`src/rtl/addatone_pkg.sv`:
```
// Shared constants, sequencer state encoding and output formatting for the additive-synthesis voice.
package addatone_pkg;

  localparam int SAMPLE_RATE     = 48000;
  localparam int SAMPLE_INTERVAL = 1500;
  localparam int LUT_SHIFT       = 5;
  localparam int NUM_HARMONICS   = 64;
  localparam int DIV_BIT         = 7;
  localparam int OUT_SHIFT       = 2;

  // DAC command byte: write-and-update channel A
  localparam logic [7:0] DAC_CMD_WRITE_UPDATE = 8'h30;

  typedef enum logic [3:0] {
    START,
    ADDR,
    POS,
    WRITE,
    LUT1,
    LUT2,
    ISSUE,
    DRAIN,
    HOLD
  } seq_state_t;

  // Scale, clip to signed 16 bits, then flip the MSB: same as adding 32768
  function automatic logic [15:0] to_offset_binary(input logic [31:0] total);
    logic signed [31:0] v;
    logic [15:0]        clipped;
    v = $signed(total) >>> OUT_SHIFT;
    if (v > 32'sd32767)
      clipped = 16'h7FFF;
    else if (v < -32'sd32768)
      clipped = 16'h8000;
    else
      clipped = v[15:0];
    return clipped ^ 16'h8000;
  endfunction

endpackage

```
`src/rtl/sample_tick_timer.sv`:
```
// Free-running 0..INTERVAL-1 counter; tick is high for the final count of each interval.
module sample_tick_timer
  import addatone_pkg::*;
#(
  parameter int INTERVAL = SAMPLE_INTERVAL
) (
  input  logic clock,
  input  logic reset,
  output logic tick
);

  localparam int            CW   = $clog2(INTERVAL);
  localparam logic [CW-1:0] LAST = CW'(INTERVAL - 1);

  logic [CW-1:0] count;

  always_ff @(posedge clock) begin
    if (reset)
      count <= '0;
    else if (count == LAST)
      count <= '0;
    else
      count <= count + CW'(1);
  end

  assign tick = (count == LAST);

endmodule

```
`src/rtl/harmonic_sequencer.sv`:
```
// Per-sample additive-synthesis sequencer: phase RAM update, sine LUT addressing, accumulator issue, DAC sample.
// At least 6 clocks per harmonic; stalls in ISSUE/DRAIN while acc_ready is low, a late sample raises overrun.
module harmonic_sequencer
  import addatone_pkg::*;
(
  input  logic               clock,
  input  logic               reset,
  input  logic [15:0]        frequency,
  input  logic [7:0]         harmonic_count,
  input  logic [DIV_BIT-1:0] scale_step,
  output logic [7:0]         sp_addr,
  output logic               sp_wr_en,
  output logic [15:0]        sp_wr_data,
  input  logic [15:0]        sp_rd_data,
  output logic [10:0]        lut_addr,
  output logic               acc_start,
  output logic               acc_clear,
  output logic [DIV_BIT-1:0] acc_mult,
  input  logic               acc_ready,
  input  logic [31:0]        acc_total,
  output logic [15:0]        sample_out,
  output logic               sample_valid,
  output logic               overrun
);

  localparam logic [16:0] NYQUIST = 17'(SAMPLE_RATE / 2);
  localparam logic [17:0] MODULUS = 18'(SAMPLE_RATE);

  seq_state_t         state, state_nxt;
  logic               tick;
  logic [15:0]        freq_q;
  logic [6:0]         count_q;
  logic [DIV_BIT-1:0] step_q;
  logic [6:0]         n;
  logic [16:0]        inc;
  logic [DIV_BIT-1:0] amp;
  logic [15:0]        pos_q;
  logic [15:0]        result_q;

  logic [6:0]         count_clamped;
  logic [17:0]        sum;
  logic [15:0]        pos_nxt;
  logic [16:0]        inc_nxt;
  logic [6:0]         n_nxt;
  logic [DIV_BIT-1:0] amp_nxt;
  logic               last_harmonic;

  sample_tick_timer #(.INTERVAL(SAMPLE_INTERVAL)) u_timer (
    .clock (clock),
    .reset (reset),
    .tick  (tick)
  );

  assign count_clamped = (harmonic_count > 8'(NUM_HARMONICS)) ? 7'(NUM_HARMONICS) : harmonic_count[6:0];

  // inc stays below the Nyquist limit, so one conditional subtract wraps the phase
  assign sum     = {2'b00, sp_rd_data} + {1'b0, inc};
  assign pos_nxt = (sum >= MODULUS) ? 16'(sum - MODULUS) : sum[15:0];

  assign inc_nxt       = inc + {1'b0, freq_q};
  assign n_nxt         = n + 7'd1;
  assign amp_nxt       = (amp > step_q) ? amp - step_q : '0;
  assign last_harmonic = (n_nxt == count_q) || (inc_nxt >= NYQUIST);

  assign sp_addr    = {1'b0, n};
  assign sp_wr_data = pos_q;

  always_ff @(posedge clock) begin
    if (reset)
      state <= START;
    else
      state <= state_nxt;
  end

  always_comb begin
    state_nxt = state;
    sp_wr_en  = 1'b0;
    acc_start = 1'b0;
    acc_clear = 1'b0;
    case (state)
      START: begin
        acc_clear = !reset;
        // a fundamental already at Nyquist leaves every phase untouched
        if (count_clamped == 7'd0 || {1'b0, frequency} >= NYQUIST)
          state_nxt = DRAIN;
        else
          state_nxt = ADDR;
      end
      ADDR:  state_nxt = POS;
      POS:   state_nxt = WRITE;
      WRITE: begin
        sp_wr_en  = 1'b1;
        state_nxt = LUT1;
      end
      LUT1:  state_nxt = LUT2;
      LUT2:  state_nxt = ISSUE;
      ISSUE: begin
        if (acc_ready) begin
          acc_start = 1'b1;
          state_nxt = last_harmonic ? DRAIN : ADDR;
        end
      end
      DRAIN: if (acc_ready) state_nxt = HOLD;
      HOLD:  if (tick) state_nxt = START;
      default: state_nxt = START;
    endcase
  end

  always_ff @(posedge clock) begin
    if (reset) begin
      freq_q       <= '0;
      count_q      <= '0;
      step_q       <= '0;
      n            <= '0;
      inc          <= '0;
      amp          <= '0;
      pos_q        <= '0;
      result_q     <= 16'h8000;
      lut_addr     <= '0;
      acc_mult     <= '0;
      sample_out   <= 16'h8000;
      sample_valid <= 1'b0;
      overrun      <= 1'b0;
    end else begin
      // a tick outside HOLD repeats the previous sample and flags the miss
      sample_valid <= tick;
      overrun      <= tick && (state != HOLD);
      case (state)
        START: begin
          freq_q  <= frequency;
          count_q <= count_clamped;
          step_q  <= scale_step;
          n       <= '0;
          inc     <= {1'b0, frequency};
          amp     <= '1;
        end
        POS: begin
          pos_q    <= pos_nxt;
          lut_addr <= 11'(pos_nxt >> LUT_SHIFT);
        end
        LUT2: acc_mult <= amp;
        ISSUE: begin
          if (acc_ready) begin
            amp <= amp_nxt;
            inc <= inc_nxt;
            n   <= n_nxt;
          end
        end
        DRAIN: if (acc_ready) result_q <= to_offset_binary(acc_total);
        HOLD:  if (tick) sample_out <= result_q;
        default: ;
      endcase
    end
  end

endmodule
```
`config.mk`:
```
export PLATFORM = asap7
export DESIGN_NAME = harmonic_sequencer
export DESIGN_NICKNAME = d
export VERILOG_FILES = /design/src/rtl/addatone_pkg.sv /design/src/rtl/sample_tick_timer.sv /design/src/rtl/harmonic_sequencer.sv
export SDC_FILE = /design/constraint.sdc
export NUM_CORES = 1
export LEC_CHECK = 0
export BUFFER_PORTS_ARGS = -buffer_cell BUFx2_ASAP7_75t_R
export CORE_ASPECT_RATIO = 0.5
export CORE_MARGIN = 1.2
export CORE_UTILIZATION = 25
export CORNER = TC
export CTS_CLUSTER_DIAMETER = 50
export DETAILED_ROUTE_END_ITERATION = 6
export HOLD_SLACK_MARGIN = 6.0
export PLACE_DENSITY = 0.46
export RECOVER_POWER = 25
export SLEW_MARGIN = 5
export SYNTH_ARGS = -nofsm -noshare
export SYNTH_HDL_FRONTEND = slang
export SYNTH_HIERARCHICAL = 1
export SYNTH_MINIMUM_KEEP_SIZE = 0
export SYNTH_SLANG_ARGS = --single-unit
```
`constraint.sdc`:
```
# times in ps, capacitances in fF
create_clock -name clock -period 1000 [get_ports clock]
set_input_delay 100 -clock clock [delete_from_list [all_inputs] [get_ports clock]]
set_output_delay 100 -clock clock [all_outputs]
set_load 2 [all_outputs]
```
`asap7_excerpts/config.mk`:
```
# From asap7/config.mk (excerpt)
# The design's config.mk overrides what is set with ?=.
export DONT_USE_CELLS          = *x1p*_ASAP7* *xp*_ASAP7*
export DONT_USE_CELLS          += SDF* ICG*
export PLACE_DENSITY ?= 0.60
export MIN_ROUTING_LAYER       ?= M2
export MIN_CLK_ROUTING_LAYER   ?= M4
export MAX_ROUTING_LAYER       ?= M7
```
`asap7_excerpts/tech.lef`:
```
# From asap7/lef/asap7_tech_1x_201209.lef (excerpt)
LAYER M1
  TYPE ROUTING ;
  DIRECTION VERTICAL ;
  PITCH 0.036 ;
  WIDTH 0.018 ;
END M1
LAYER M2
  TYPE ROUTING ;
  DIRECTION HORIZONTAL ;
  WIDTH 0.018 ;
  PITCH 0.045 0.036 ;
END M2
LAYER M3
  TYPE ROUTING ;
  DIRECTION VERTICAL ;
  PITCH 0.036 ;
  WIDTH 0.018 ;
END M3
LAYER M4
  TYPE ROUTING ;
  DIRECTION HORIZONTAL ;
  PITCH 0.048 ;
  WIDTH 0.024 ;
END M4
LAYER M5
  TYPE ROUTING ;
  DIRECTION VERTICAL ;
  PITCH 0.048 ;
  WIDTH 0.024 ;
END M5
LAYER M6
  TYPE ROUTING ;
  DIRECTION HORIZONTAL ;
  PITCH 0.064 ;
  WIDTH 0.032 ;
END M6
LAYER M7
  TYPE ROUTING ;
  DIRECTION VERTICAL ;
  PITCH 0.064 ;
  WIDTH 0.032 ;
  TYPE ROUTING ;
  DIRECTION VERTICAL ;
END M7
# From asap7/lef/asap7sc7p5t_28_R_1x_220121a.lef (excerpt)
SITE asap7sc7p5t
  CLASS CORE ;
  SIZE 0.054 BY 0.270 ;
END asap7sc7p5t
```
`asap7_excerpts/setRC.tcl`:
```
# From asap7/setRC.tcl (excerpt)
# kohm/um and fF/um, for estimates until the routed wires are extracted.
set_layer_rc -layer M2 -resistance 4.62311E-02 -capacitance 1.84542E-01
set_layer_rc -layer M3 -resistance 3.63251E-02 -capacitance 1.53955E-01
set_layer_rc -layer M4 -resistance 2.03083E-02 -capacitance 1.89434E-01
set_layer_rc -layer M5 -resistance 1.93005E-02 -capacitance 1.71593E-01
set_layer_rc -layer M6 -resistance 1.18619E-02 -capacitance 1.76146E-01
set_layer_rc -layer M7 -resistance 1.25311E-02 -capacitance 1.47030E-01
set_wire_rc -signal -resistance 3.23151E-02 -capacitance 1.73323E-01
set_wire_rc -clock -resistance 5.13971E-02 -capacitance 1.44549E-01
```
`asap7_excerpts/cells.lib`:
```
/* An excerpt, not the whole library; the values are those that the flow read. Cells: for some kinds
   of gate, the type with the most total area after synthesis of the first run. It also covers part
   of the worst setup path after layout of the first run. Some of that path's arcs have their delay
   table, with only the index points near the path's slews and loads. All files have the units and
   conditions of the first. Other cells, attributes and tables are omitted. */
/* asap7/lib/NLDM/asap7sc7p5t_INVBUF_RVT_TT_nldm_220122.lib.gz */
library (asap7sc7p5t_INVBUF_RVT_TT_nldm_211120) {
  delay_model : table_lookup;
  capacitive_load_unit (1,ff);
  leakage_power_unit : "1pW";
  time_unit : "1ps";
  voltage_unit : "1V";
  nom_temperature : 25;
  nom_voltage : 0.7;
  operating_conditions (PVT_0P7V_25C) {
    process : 1;
    temperature : 25;
    voltage : 0.7;
  }
  lu_table_template (delay_template_7x7_x1) {
    variable_1 : input_net_transition;
    variable_2 : total_output_net_capacitance;
  }
  cell (BUFx2_ASAP7_75t_R) {
    area : 0.0729;
    pin (Y) {
      direction : output;
      function : "A";
      max_capacitance : 92.16;
      timing () {
        related_pin : "A";
        timing_sense : positive_unate;
        timing_type : combinational;
        cell_rise (delay_template_7x7_x1) {
          index_1 ("40, 80, 160");
          index_2 ("1.44, 2.88, 5.76");
          values ( \
            "27.6291, 31.04, 37.1229", \
            "34.9755, 38.488, 44.615", \
            "44.65, 48.4698, 54.6971" \
          );
        }
      }
    }
    pin (A) {
      direction : input;
      capacitance : 0.534279;
      rise_capacitance : 0.534279;
      fall_capacitance : 0.53423;
    }
  }
  cell (INVx1_ASAP7_75t_R) {
    area : 0.04374;
    leakage_power () {
      value : 51.1588;
    }
    pin (Y) {
      direction : output;
      function : "!A";
      max_capacitance : 46.08;
    }
    pin (A) {
      direction : input;
      capacitance : 0.619928;
      rise_capacitance : 0.619928;
      fall_capacitance : 0.619647;
    }
  }
}
/* asap7/lib/NLDM/asap7sc7p5t_OA_RVT_TT_nldm_211120.lib.gz */
library (asap7sc7p5t_OA_RVT_TT_nldm_211120) {
  cell (OA211x2_ASAP7_75t_R) {
    area : 0.11664;
    leakage_power () {
      value : 158.446;
    }
    pin (Y) {
      direction : output;
      function : "(A1 * B * C) + (A2 * B * C)";
      max_capacitance : 92.16;
    }
    pin (A1) {
      direction : input;
      capacitance : 0.488092;
      rise_capacitance : 0.483123;
      fall_capacitance : 0.488092;
    }
    pin (A2) {
      direction : input;
      capacitance : 0.516908;
      rise_capacitance : 0.516651;
      fall_capacitance : 0.516908;
    }
    pin (B) {
      direction : input;
      capacitance : 0.393812;
      rise_capacitance : 0.393812;
      fall_capacitance : 0.387549;
    }
    pin (C) {
      direction : input;
      capacitance : 0.404454;
      rise_capacitance : 0.404454;
      fall_capacitance : 0.395856;
    }
  }
}
/* asap7/lib/NLDM/asap7sc7p5t_SEQ_RVT_TT_nldm_220123.lib */
library (asap7sc7p5t_SEQ_RVT_TT_nldm_220123) {
  lu_table_template (delay_template_7x7) {
    variable_1 : input_net_transition;
    variable_2 : total_output_net_capacitance;
  }
  cell (DFFHQNx1_ASAP7_75t_R) {
    area : 0.2916;
    leakage_power () {
      value : 229.737;
    }
    pin (QN) {
      direction : output;
      function : "IQN";
      max_capacitance : 46.08;
      timing () {
        related_pin : "CLK";
        timing_sense : non_unate;
        timing_type : rising_edge;
        cell_fall (delay_template_7x7) {
          index_1 ("10, 20, 40");
          index_2 ("1.44, 2.88, 5.76");
          values ( \
            "52.3665, 60.6831, 73.1098", \
            "55.6394, 63.9543, 76.3841", \
            "61.2689, 69.5821, 82.014" \
          );
        }
      }
    }
    pin (CLK) {
      direction : input;
      capacitance : 0.474736;
      rise_capacitance : 0.474467;
      fall_capacitance : 0.474736;
    }
    pin (D) {
      direction : input;
      capacitance : 0.558822;
      rise_capacitance : 0.558822;
      fall_capacitance : 0.555706;
    }
    ff (IQN,IQNN) {
      clocked_on : "CLK";
      next_state : "!D";
    }
  }
}
/* asap7/lib/NLDM/asap7sc7p5t_SIMPLE_RVT_TT_nldm_211120.lib.gz */
library (asap7sc7p5t_SIMPLE_RVT_TT_nldm_211120) {
  lu_table_template (delay_template_7x7_x1) {
    variable_1 : input_net_transition;
    variable_2 : total_output_net_capacitance;
  }
  cell (AND2x2_ASAP7_75t_R) {
    area : 0.08748;
    pin (Y) {
      direction : output;
      function : "(A * B)";
      max_capacitance : 92.16;
      timing () {
        related_pin : "B";
        timing_sense : positive_unate;
        timing_type : combinational;
        cell_rise (delay_template_7x7_x1) {
          index_1 ("10, 20, 40");
          index_2 ("23.04, 46.08, 92.16");
          values ( \
            "65.5665, 111.298, 202.421", \
            "68.6626, 114.338, 205.529", \
            "73.883, 119.549, 210.757" \
          );
        }
      }
    }
    pin (A) {
      direction : input;
      capacitance : 0.483326;
      rise_capacitance : 0.483326;
      fall_capacitance : 0.470103;
    }
    pin (B) {
      direction : input;
      capacitance : 0.526322;
      rise_capacitance : 0.526025;
      fall_capacitance : 0.526322;
    }
  }
  cell (NAND2x1_ASAP7_75t_R) {
    area : 0.08748;
    leakage_power () {
      value : 91.2355;
    }
    pin (Y) {
      direction : output;
      function : "(!A) + (!B)";
      max_capacitance : 46.08;
      timing () {
        related_pin : "B";
        timing_sense : negative_unate;
        timing_type : combinational;
        cell_fall (delay_template_7x7_x1) {
          index_1 ("80, 160, 320");
          index_2 ("11.52, 23.04");
          values ( \
            "62.8081, 95.4389", \
            "82.4591, 122.475", \
            "108.6, 161.703" \
          );
        }
      }
    }
    pin (A) {
      direction : input;
      capacitance : 0.990183;
      rise_capacitance : 0.990183;
      fall_capacitance : 0.953971;
    }
    pin (B) {
      direction : input;
      capacitance : 0.990331;
      rise_capacitance : 0.988843;
      fall_capacitance : 0.990331;
    }
  }
  cell (XNOR2x2_ASAP7_75t_R) {
    area : 0.16038;
    leakage_power () {
      value : 236.537;
    }
    pin (Y) {
      direction : output;
      function : "(A * B) + (!A * !B)";
      max_capacitance : 92.16;
    }
    pin (A) {
      direction : input;
      capacitance : 0.972655;
      rise_capacitance : 0.968393;
      fall_capacitance : 0.972655;
    }
    pin (B) {
      direction : input;
      capacitance : 0.940348;
      rise_capacitance : 0.940348;
      fall_capacitance : 0.83577;
    }
  }
}
```
* The excerpt's cells in the synthesized netlist of the first run
** Instances and area
- DFFHQNx1 :: number 133, area 38.783 um^2
- OA211x2 :: number 78, area 9.098 um^2
- XNOR2x2 :: number 37, area 5.934 um^2
- INVx1 :: number 135, area 5.905 um^2
- NAND2x1 :: number 67, area 5.861 um^2
- BUFx2 :: number 62, area 4.520 um^2
- AND2x2 :: number 48, area 4.199 um^2
- other types (40) :: number 452, area 50.257 um^2
- all cells :: number 1012, area 124.557 um^2

* Cell delays on the worst setup path of the routed design of the first run
Loads are pin plus wire capacitance. Wire resistance can move a delay away from a plain table lookup.
** Start of the path
- Path type :: flip-flop to output port
- Launch clock arrival :: 78.4 ps
** Arcs
- DFFHQNx1 :: timing arc CLK->QN, edges rise->fall, wire delay to the input 0.0 ps, slew at the input 13.4 ps, fanout 6, output load 4.46 fF, arc delay 68.4 ps, arrival at the output 146.7 ps
- INVx1 :: timing arc A->Y, edges fall->rise, wire delay to the input 0.5 ps, slew at the input 47.4 ps, fanout 5, output load 3.35 fF, arc delay 32.1 ps, arrival at the output 179.3 ps
- AND3x1 :: timing arc B->Y, edges rise->rise, wire delay to the input 0.3 ps, slew at the input 40.1 ps, fanout 4, output load 2.83 fF, arc delay 40.3 ps, arrival at the output 220.0 ps
- AND2x2 :: timing arc B->Y, edges rise->rise, wire delay to the input 0.2 ps, slew at the input 32.0 ps, fanout 27, output load 23.84 fF, arc delay 68.2 ps, arrival at the output 288.3 ps
- NAND2x1 :: timing arc B->Y, edges rise->fall, wire delay to the input 0.5 ps, slew at the input 119.5 ps, fanout 20, output load 18.98 fF, arc delay 93.0 ps, arrival at the output 381.8 ps
- INVx1 :: timing arc A->Y, edges fall->rise, wire delay to the input 6.8 ps, slew at the input 147.1 ps, fanout 15, output load 13.26 fF, arc delay 108.1 ps, arrival at the output 496.7 ps
- BUFx2 :: timing arc A->Y, edges rise->rise, wire delay to the input 1.7 ps, slew at the input 144.3 ps, fanout 1, output load 2.63 fF, arc delay 45.7 ps, arrival at the output 544.1 ps
** End of the path
- Arrival time :: 544.6 ps
- Required time :: 900.0 ps
- Path slack :: 355.4 ps

==> results.py, run 1 <==
metrics = {
    "run_status": {
        "status": "completed",
    },
    "worst_setup_path": {
        "crit_buf_inv": 3,
        "critical_path_class": "reg2out",
        "worstPathRequired_ps": 900,
        "cp_data_arrival_time_ps": 545,
        "crit_chain": "INVx1 -> AND3x1 -> AND2x2 -> NAND2x1 -> INVx1 -> BUFx2",
        "r2r-end": "inc[14]",
        "crit_top_cell": "INVx1",
        "path_depth": 6,
        "rrSetupSlack_ps": 388,
        "cp_slowest_cell": "INVx1",
        "critPathLaunchType": "register",
        "r2r-start": "state[1]",
        "r2r_cells": 9,
        "cp_top_family": "simple AND/OR/NAND/NOR gates",
        "cp_max_fo": 27,
        "endpoint_kind": "output port",
        "max_stage_delay_ps": 108,
    },
    "die": {
        "die_area_um2": 618,
        "num_rows": 57,
        "initial_core_util_pct": 25.7,
        "core_area_um2": 485,
        "io_pins": 145,
        "die_h_um": 18.2,
        "die_w_um": 34.0,
    },
    "pwr": {
        "vdd_drop_max_mv": 2.57,
        "leakagePower_nw": 132,
        "powerDensity_mw_per_mm2": 5390,
    },
    "cts": {
        "cts-root-buf": "BUFx8",
        "cts_tree": "done",
        "clock-sinks": 133,
        "cts_resized": 0,
        "numCtsBuffers": 17,
        "clkSlewWorstSetupHoldPaths_ps": 15,
        "clk_latency_ps": 81,
        "postCtsSetupBuffers": 0,
        "htreeDepth": 4,
        "cts_buffer_depth": 2,
        "cts_hold_buffers": 0,
    },
    "route": {
        "dr_total_vias": 9095,
        "wl_mm": 2.95,
        "ant_nets": 0,
        "initialDrtViolationCount": 187,
        "routed_via_density": 7.19,
        "dr.pass1.iters": 4,
        "post-route-drc-count": 0,
        "wl_per_cell_um": 2.33,
    },
    "min_path": {
        "min_to": "result_q[15]",
        "hp-class": "in2reg",
        "hold_start": "acc_total[31]",
        "hold_depth": 3,
    },
    "grt": {
        "grt_pass1_vias": 8669,
        "overflow": 0,
        "grt_use_m3_pct": 12.5,
        "grt_use_m4_pct": 1.47,
        "grt_util_all_layers_pct": 5.73,
        "grt_pass1_wl_mm": 4.45,
        "grt_max_degree": 74,
        "use_m2_pct": 11.7,
        "busiest_layer": "M3",
    },
    "timing": {
        "fin_skew_ps": 7.05,
        "hold_viol": 0,
        "fmax_mhz": 1550,
        "period_share_pct": 64.5,
        "setup_tns_ps": 0,
        "finalMaxSlewViolations": 0,
        "worst_pin_slew_ps": 209,
        "slew_headroom_pct": 34.7,
        "rsz0062_at_grt": "no",
        "period_needed_ps": 645,
        "finalSetupViolations": 0,
    },
    "yosys": {
        "synth_seq_cells": 133,
        "yosysUniqueCellTypes": 47,
        "synth_area_leaders": "DFFHQNx1 (31%), OA211x2 (7.3%), OA21x2 (5.1%), XNOR2x2 (4.8%), INVx1 (4.7%)",
        "seq_area_frac_synth_pct": 31.1,
        "ys.flop_type": "DFFHQNx1",
        "syn_area_um2": 125,
        "syn_avg_cell_area_um2": 0.123,
        "synth_compound_area_share_pct": 25.3,
        "yosys_warnings": 33,
        "syn_nets": 1100,
        "synth-adder-area-share_pct": 3.42,
        "synth_top_area_share_pct": 31.1,
        "synth_comb_area_leader": "compound AO/OA/AOI/OAI gates",
        "synth_async_sr_flop_share_pct": 0,
        "synthXorXnorAreaFrac_pct": 9.48,
        "yosys.area_share.simple_pct": 21.9,
        "synth_cells": 1012,
        "yosys.area.top_type": "DFFHQNx1",
    },
    "final_layout": {
        "final_common_cell": "BUFx2",
        "nNetsFinal": 1197,
        "drive_above_1_share_pct": 45.2,
        "diodes": 0,
        "layout.cells.non_filler": 1265,
        "final_cell_mix": "BUFx2 (141), INVx1 (134), DFFHQNx1 (133), OA211x2 (78), NAND2x1 (67)",
        "syn2layout_area_growth_pct": 15.1,
    },
    "placed_design": {
        "gp_congestion": 0.524,
        "hpwl_mm": 2.21,
        "dp.cells": 1233,
        "portBuffers": 141,
    },
    "job": {
        "cap_violations": 0,
    },
}
## registers in the layout, indices dropped and copies added, names as in the netlist
name	flops
state	4
n	7
sp_wr_data	5
acc_mult	7
count_q	7
u_timer/count	11
sample_valid	1
step_q	7
lut_addr	11
overrun	1
sample_out	16
result_q	16
amp	7
inc	17
freq_q	16
## cells in the mapped netlist (3+ instances only)
master    number
AND4x1        10
DFFHQNx1     133
AND3x1        34
OAI21x1        7
AOI211x1       3
AND2x2        48
AOI21x1       15
OR3x1         45
XNOR2x1        7
BUFx2         62
NOR3x1         3
OR2x2         26
AO221x1       13
OR5x1          3
AO21x1        60
AND2x4         3
OA22x2         9
AO32x1         6
OR4x1         14
MAJx2         22
OA31x2         6
XNOR2x2       37
XOR2x2        29
INVx1        135
OA21x2        62
OA211x2       78
NAND2x1       67
NOR2x1        37
AO22x1         9
FAx1           6
AND5x1         3
## area by class of cell
class,instances,area [um2]
clock buffers,18,5.74
fillers,2227,341
repair buffers,143,10.5
clock inverters,14,3.35
inverters,136,5.98
well taps,143,4.17
tie cells,1,0.0437
flip-flops and latches,133,38.8
multi-input cells,677,74.9
## power by group
part | leakage, nW | switching (mW) | internal [mW]
Sequential | 29.6 | 0.0314 | 0.200
Combinational | 90.5 | 0.150 | 0.162
Clock | 11.4 | 0.0954 | 0.134
## worst register-to-register path: stages, from the launching register on
cell	delay, ps
DFFHQNx1	68
INVx1	33
AND3x1	41
AND2x2	68
NAND2x1	94
INVx1	115
NOR2x1	91
AO21x1	41
AO21x1	22
OA211x2	35
## worst max path at each step
stage / start / end
after floorplan: sp_rd_data[0] / lut_addr[5]
after global placement: state[1] / inc[14]
after detailed placement: state[1] / inc[14]
after CTS: state[1] / acc_start
after global routing: state[1] / acc_start
final: state[1] / acc_start
## routing by layer
layer	wire length [um]	vias up
M1	-	3619
M2	1160	4975
M3	1510	367
M4	141	132
M5	140	2
M6	0	0
M7	0	-
## logic make-up after synthesis
kind of cell | Yosys count
xor gates and xnor gates | 73
buffers and inverters | 201
DFF | 133
other | 1
AOI/OAI and AO/OA | 276
and+or+nand+nor | 299
adders and majority gates | 29
## stage by stage
step                worst slack [ps]  cell area (um2)  util (%)  total power [mW]  hold WS [ps]
floorplan                        482              125         -             0.513          59.0
global placement                 388              134      27.7             0.548          64.4
detailed placement               387              134      27.7             0.550          63.8
CTS                              349              143      29.6             0.778          45.1
global route                     325              143      29.6             0.800          45.9
finish                           355              143      29.6             0.773          50.3
Note: power is estimated with default switching activity, not from simulation.
==> run 2: changes to the inputs <==
--- a/config.mk
+++ b/config.mk
@@ -13,7 +13,7 @@
 export CTS_CLUSTER_DIAMETER = 50
 export DETAILED_ROUTE_END_ITERATION = 6
 export HOLD_SLACK_MARGIN = 6.0
-export PLACE_DENSITY = 0.46
+export PLACE_DENSITY = 0.48
 export RECOVER_POWER = 25
 export SLEW_MARGIN = 5
 export SYNTH_ARGS = -nofsm -noshare
==> constraint.sdc (replaced) <==
# times in ps, capacitances in fF
create_clock -name clock -period 580 [get_ports clock]
set_input_delay 58 -clock clock [delete_from_list [all_inputs] [get_ports clock]]
set_output_delay 58 -clock clock [all_outputs]
set_load 2 [all_outputs]
==> run 2 against run 1 <==
Compared with the run above: total power up 72%; register-to-register slack got worse by 350 ps; sequential share of layout area down 0.10 points; routed wire length is 0.17% higher; first-iteration DRC count fell by 5.9%; largest power group unchanged.
==> results.py, run 2 (same netlist as run 1, synthesis figures left out) <==
metrics = {
    "cts": {
        "cts_buffer_depth": 2,
        "clk_latency_ps": 83,
        "cts_hold_buffers": 1,
        "htreeDepth": 4,
        "clkSlewWorstSetupHoldPaths_ps": 14,
        "cts-root-buf": "BUFx8",
        "numCtsBuffers": 17,
        "cts_tree": "done",
        "postCtsSetupBuffers": 0,
        "clock-sinks": 133,
        "cts_resized": 0,
    },
    "grt": {
        "grt_pass1_vias": 8729,
        "overflow": 0,
        "grt_util_all_layers_pct": 5.76,
        "grt_pass1_wl_mm": 4.49,
        "grt_max_degree": 50,
    },
    "final_layout": {
        "syn2layout_area_growth_pct": 15.6,
        "final_cell_mix": "BUFx2 (143), INVx1 (134), DFFHQNx1 (133), OA211x2 (78), NAND2x1 (67)",
        "layout.cells.non_filler": 1271,
        "drive_above_1_share_pct": 45.5,
        "diodes": 0,
        "fill_cells": 2230,
        "top_register": "inc",
        "largest_register_ffs": 17,
        "nNetsFinal": 1203,
        "final_common_cell": "BUFx2",
    },
    "die": {
        "core_area_um2": 485,
        "io_pins": 145,
        "num_rows": 57,
        "initial_core_util_pct": 25.7,
        "die_h_um": 18.2,
        "die_w_um": 34.0,
        "die_area_um2": 618,
    },
    "worst_setup_path": {
        "worstPathRequired_ps": 651,
        "cp_data_arrival_time_ps": 610,
        "critical_path_class": "reg2reg",
        "critPathLaunchType": "register",
        "cp_max_fo": 6,
        "endpoint_kind": "register",
    },
    "route": {
        "initialDrtViolationCount": 176,
        "ant_nets": 0,
        "drt-m2-wl_mm": 1.15,
        "wl_per_cell_um": 2.33,
        "wl_m3_mm": 1.49,
        "wl_mm": 2.96,
        "dr.pass1.iters": 4,
        "dr_total_vias": 9154,
        "post-route-drc-count": 0,
        "routed_via_density": 7.20,
        "wl_m4_um": 151,
    },
    "placed_design": {
        "pre_cts_ws_ps": 48.7,
        "gp_congestion": 0.570,
        "portBuffers": 141,
        "hpwl_mm": 2.23,
        "dp.cells": 1238,
    },
    "pwr": {
        "sequentialPowerShare_pct": 30.0,
        "powerDensity_mw_per_mm2": 9250,
        "comb_power_share_pct": 40.5,
        "p_clk_share_pct": 29.5,
        "leakagePower_nw": 132,
        "vdd_drop_max_mv": 3.20,
        "switching_share_pct": 35.8,
        "p_sw_uw": 476,
        "power.internal_uw": 856,
    },
    "timing": {
        "rsz0062_at_grt": "no",
        "period_needed_ps": 538,
        "setup_tns_ps": 0,
        "whs_ps": 9.86,
        "fin_skew_ps": 8.82,
        "slew_headroom_pct": 47.4,
        "hold_viol": 0,
        "fmax_mhz": 1860,
        "finalSetupViolations": 0,
        "worst_pin_slew_ps": 168,
        "period_share_pct": 92.8,
        "finalMaxSlewViolations": 0,
        "setup_ws_ps": 41.7,
    },
    "job": {
        "cap_violations": 0,
    },
    "min_path": {
        "hp-class": "in2reg",
    },
    "run_status": {
        "status": "completed",
    },
}
[run 2: cell count changes in the layout (fill, tap and decap cells not counted), sizes merged]
| cell | previous run | this run |
|---|---|---|
| BUF | 161 | 167 |
[run 2: area by class of cell]
type / count / area [um2] / area share, %
Multi-Input combinational cell: 677 / 74.9 / 52.0
Sequential cell: 133 / 38.8 / 26.9
Timing Repair Buffer: 149 / 11.0 / 7.65
Inverter: 136 / 5.98 / 4.15
Clock buffer: 18 / 5.74 / 3.99
Tap cell: 143 / 4.17 / 2.90
Clock inverter: 14 / 3.35 / 2.33
Tie cell: 1 / 0.0437 / 0.0304
[run 2: final timing paths]
check | from | end | slack, ps | cells after the start
min | scale_step[5] | step_q[5] | 10 | 2
min reg2reg | lut_addr[9] | lut_addr[9] | 64 | 1
max | inc[0] | lut_addr[5] | 42 | 14
max reg2reg | inc[0] | lut_addr[5] | 42 | 14
[run 2: stage by stage]
step                      utilization, %  power (mW)  cell area, um2
final                               29.7        1.33             144
after CTS                           29.7        1.34             144
after global placement              27.8       0.946             135
after global routing                29.7        1.38             144
after detailed placement            27.8       0.950             135
after floorplan                        -       0.884             125
[run 2: power by group through the flow]
stage               Sequential [mW]  Combinational, mW  Clock (mW)
floorplan                     0.392              0.491           0
global placement              0.407              0.539           0
detailed placement            0.408              0.542           0
CTS                           0.400              0.544       0.398
global route                  0.403              0.567       0.408
finish                        0.399              0.540       0.393
[run 2: critical path, stage by stage (launching register included)]
cell and delay [ps]:
DFFHQNx1 58, INVx1 24, AND2x2 31, FAx1 30, INVx1 17, MAJx2 30, MAJx2 31, AO21x1 30
XNOR2x1 29, OR3x2 44, OA31x2 31, OR4x2 56, AO22x2 41, OR4x1 39, OA211x2 36
[run 2: routing by layer]
layer	part of all wire [%]	vias up	global-route usage (%)
M1	-	3634	-
M2	39	5016	11.7
M3	50	367	12.3
M4	5.1	137	1.69
M5	5.4	0	2.22
M6	0	0	0
M7	0	-	0
==> run 3: changes to the inputs <==
--- a/config.mk
+++ b/config.mk
@@ -8,12 +8,13 @@
 export BUFFER_PORTS_ARGS = -buffer_cell BUFx2_ASAP7_75t_R
 export CORE_ASPECT_RATIO = 0.5
 export CORE_MARGIN = 1.2
-export CORE_UTILIZATION = 25
+export CORE_UTILIZATION = 53
 export CORNER = TC
 export CTS_CLUSTER_DIAMETER = 50
+export CTS_CLUSTER_SIZE = 40
 export DETAILED_ROUTE_END_ITERATION = 6
 export HOLD_SLACK_MARGIN = 6.0
-export PLACE_DENSITY = 0.48
+export PLACE_DENSITY = 0.82
 export RECOVER_POWER = 25
 export SLEW_MARGIN = 5
 export SYNTH_ARGS = -nofsm -noshare
==> run 3 against run 2 <==
Compared with the run above: maximum frequency rose by 0.66%; sequential power barely moved; design area fell by 1.4%; total power rose by 2.9%; final cell count fell by 5.3%; count of clock-buffer cells in the layout rose by 8; register-to-register slack improved by 4 ps; first-iteration DRC count rose by 28%; highest routed layer unchanged.
==> results.py, run 3 (same netlist as run 1, synthesis figures left out) <==
metrics = {
    "route": {
        "initialDrtViolationCount": 225,
        "dr.pass1.iters": 4,
        "ant_nets": 0,
        "drt-m2-wl_um": 972,
        "wl_m3_mm": 1.22,
        "routed_via_density": 7.67,
        "wl_per_cell_um": 2.14,
        "wl_mm": 2.57,
        "top_layer": "M5",
        "wl_m4_um": 285,
        "post-route-drc-count": 0,
        "dr_total_vias": 9229,
    },
    "grt": {
        "grt_pass1_vias": 8663,
        "grt_max_degree": 75,
        "grt_util_all_layers_pct": 9.72,
        "grt_pass1_wl_mm": 4.09,
        "overflow": 0,
    },
    "cts": {
        "cts_tree": "done",
        "cts_resized": 0,
        "numCtsBuffers": 17,
        "cts_buffer_depth": 2,
        "clk_latency_ps": 82,
        "clock-sinks": 133,
        "clkSlewWorstSetupHoldPaths_ps": 13,
        "htreeDepth": 4,
        "postCtsSetupBuffers": 0,
        "cts-root-buf": "BUFx8",
        "cts_hold_buffers": 0,
    },
    "final_layout": {
        "layout.cells.non_filler": 1204,
        "drive_above_1_share_pct": 45.3,
        "syn2layout_area_growth_pct": 14.0,
        "fin_util_pct": 62.4,
        "top_register": "inc",
        "nNetsFinal": 1201,
        "final_common_cell": "BUFx2",
        "diodes": 0,
        "final_cell_mix": "BUFx2 (142), INVx1 (135), DFFHQNx1 (133), OA211x2 (78), NAND2x1 (67)",
        "largest_register_ffs": 17,
    },
    "die": {
        "initial_core_util_pct": 54.8,
        "die_h_um": 13.2,
        "io_pins": 145,
        "die_w_um": 24.1,
        "num_rows": 39,
        "die_area_um2": 319,
        "core_area_um2": 227,
    },
    "timing": {
        "hold_viol": 0,
        "setup_tns_ps": 0,
        "fin_skew_ps": 9.96,
        "fmax_mhz": 1870,
        "rsz0062_at_grt": "no",
        "period_needed_ps": 535,
        "finalSetupViolations": 0,
        "slew_headroom_pct": 33.0,
        "finalMaxSlewViolations": 0,
        "worst_pin_slew_ps": 214,
        "period_share_pct": 92.2,
    },
    "placed_design": {
        "gp_congestion": 0.579,
        "portBuffers": 141,
        "dp.cells": 1172,
        "hpwl_mm": 1.92,
    },
    "pwr": {
        "p_sw_uw": 450,
        "power.internal_uw": 921,
        "vdd_drop_max_mv": 5.45,
        "comb_power_share_pct": 39.1,
        "p_clk_share_pct": 31.7,
        "leakagePower_nw": 134,
        "sequentialPowerShare_pct": 29.2,
        "switching_share_pct": 32.8,
        "powerDensity_mw_per_mm2": 9660,
    },
    "run_status": {
        "status": "completed",
    },
    "worst_setup_path": {
        "critPathLaunchType": "register",
        "cp_data_arrival_time_ps": 604,
        "cp_top_family": "simple AND/OR/NAND/NOR gates",
        "max_stage_delay_ps": 58,
        "cp_max_fo": 6,
        "worstPathRequired_ps": 649,
        "crit_chain": "INVx1 -> AND2x2 -> FAx1 -> INVx1 -> MAJx2 -> MAJx2 -> AO21x1 -> XNOR2x1 -> OR3x2 -> OA31x2 -> OR4x2 -> AO22x2 -> OR4x1 -> OA211x2",
        "crit_buf_inv": 2,
        "critical_path_class": "reg2reg",
        "endpoint_kind": "register",
        "cp_slowest_cell": "DFFHQNx1",
    },
    "min_path": {
        "hp-class": "in2reg",
    },
    "job": {
        "cap_violations": 0,
    },
}
[run 3: worst register-to-register path: cells and delay by family (launching register included)]
family,cells,stage delay (ps)
and+or+nand+nor,4,171
AOI/OAI and AO/OA,4,139
adders and majority gates,3,91
DFF,1,58
buffers and inverters,2,40
xor gates and xnor gates,1,27
[run 3: final timing paths]
check,from,endpoint,slack [ps],cells past startpoint
min reg2reg,lut_addr[9],lut_addr[9],63,1
min,acc_total[31],result_q[15],8,3
max,inc[0],lut_addr[5],45,14
max reg2reg,inc[0],lut_addr[5],45,14
[run 3: stage by stage]
step | setup slack (ps) | instance area (um2) | hold slack [ps] | power (mW)
CTS | 52.0 | 142 | 8.15 | 1.37
global placement | 61.3 | 133 | 62.3 | 0.930
floorplan | 83.5 | 125 | 59.0 | 0.884
global route | 31.9 | 142 | 7.03 | 1.41
detailed placement | 56.9 | 133 | 63.7 | 0.939
finish | 45.2 | 142 | 7.73 | 1.37
[run 3: routing by layer]
layer / track usage (%) / vias to the layer above
M1: - / 3629
M2: 21.4 / 4963
M3: 19.1 / 526
M4: 4.05 / 111
M5: 3.05 / 0
M6: 0 / 0
M7: 0 / -
[run 3: final cells by class]
| class | count | area [um2] |
|---|---|---|
| inverters | 136 | 5.96 |
| clock buffers | 26 | 7.84 |
| tie cells | 1 | 0.0437 |
| flip-flops and latches | 133 | 38.8 |
| clock inverters | 6 | 1.28 |
| fillers | 1107 | 85.5 |
| repair buffers | 147 | 10.9 |
| multi-input cells | 677 | 74.9 |
| well taps | 78 | 2.27 |
[run 3: power groups by stage]
| stage | Sequential, mW | Clock [mW] | Combinational (mW) |
|---|---|---|---|
| after global routing | 0.404 | 0.448 | 0.560 |
| final | 0.400 | 0.435 | 0.536 |
| after detailed placement | 0.408 | 0 | 0.532 |
| after floorplan | 0.392 | 0 | 0.491 |
| after global placement | 0.406 | 0 | 0.524 |
| after CTS | 0.400 | 0.437 | 0.535 |
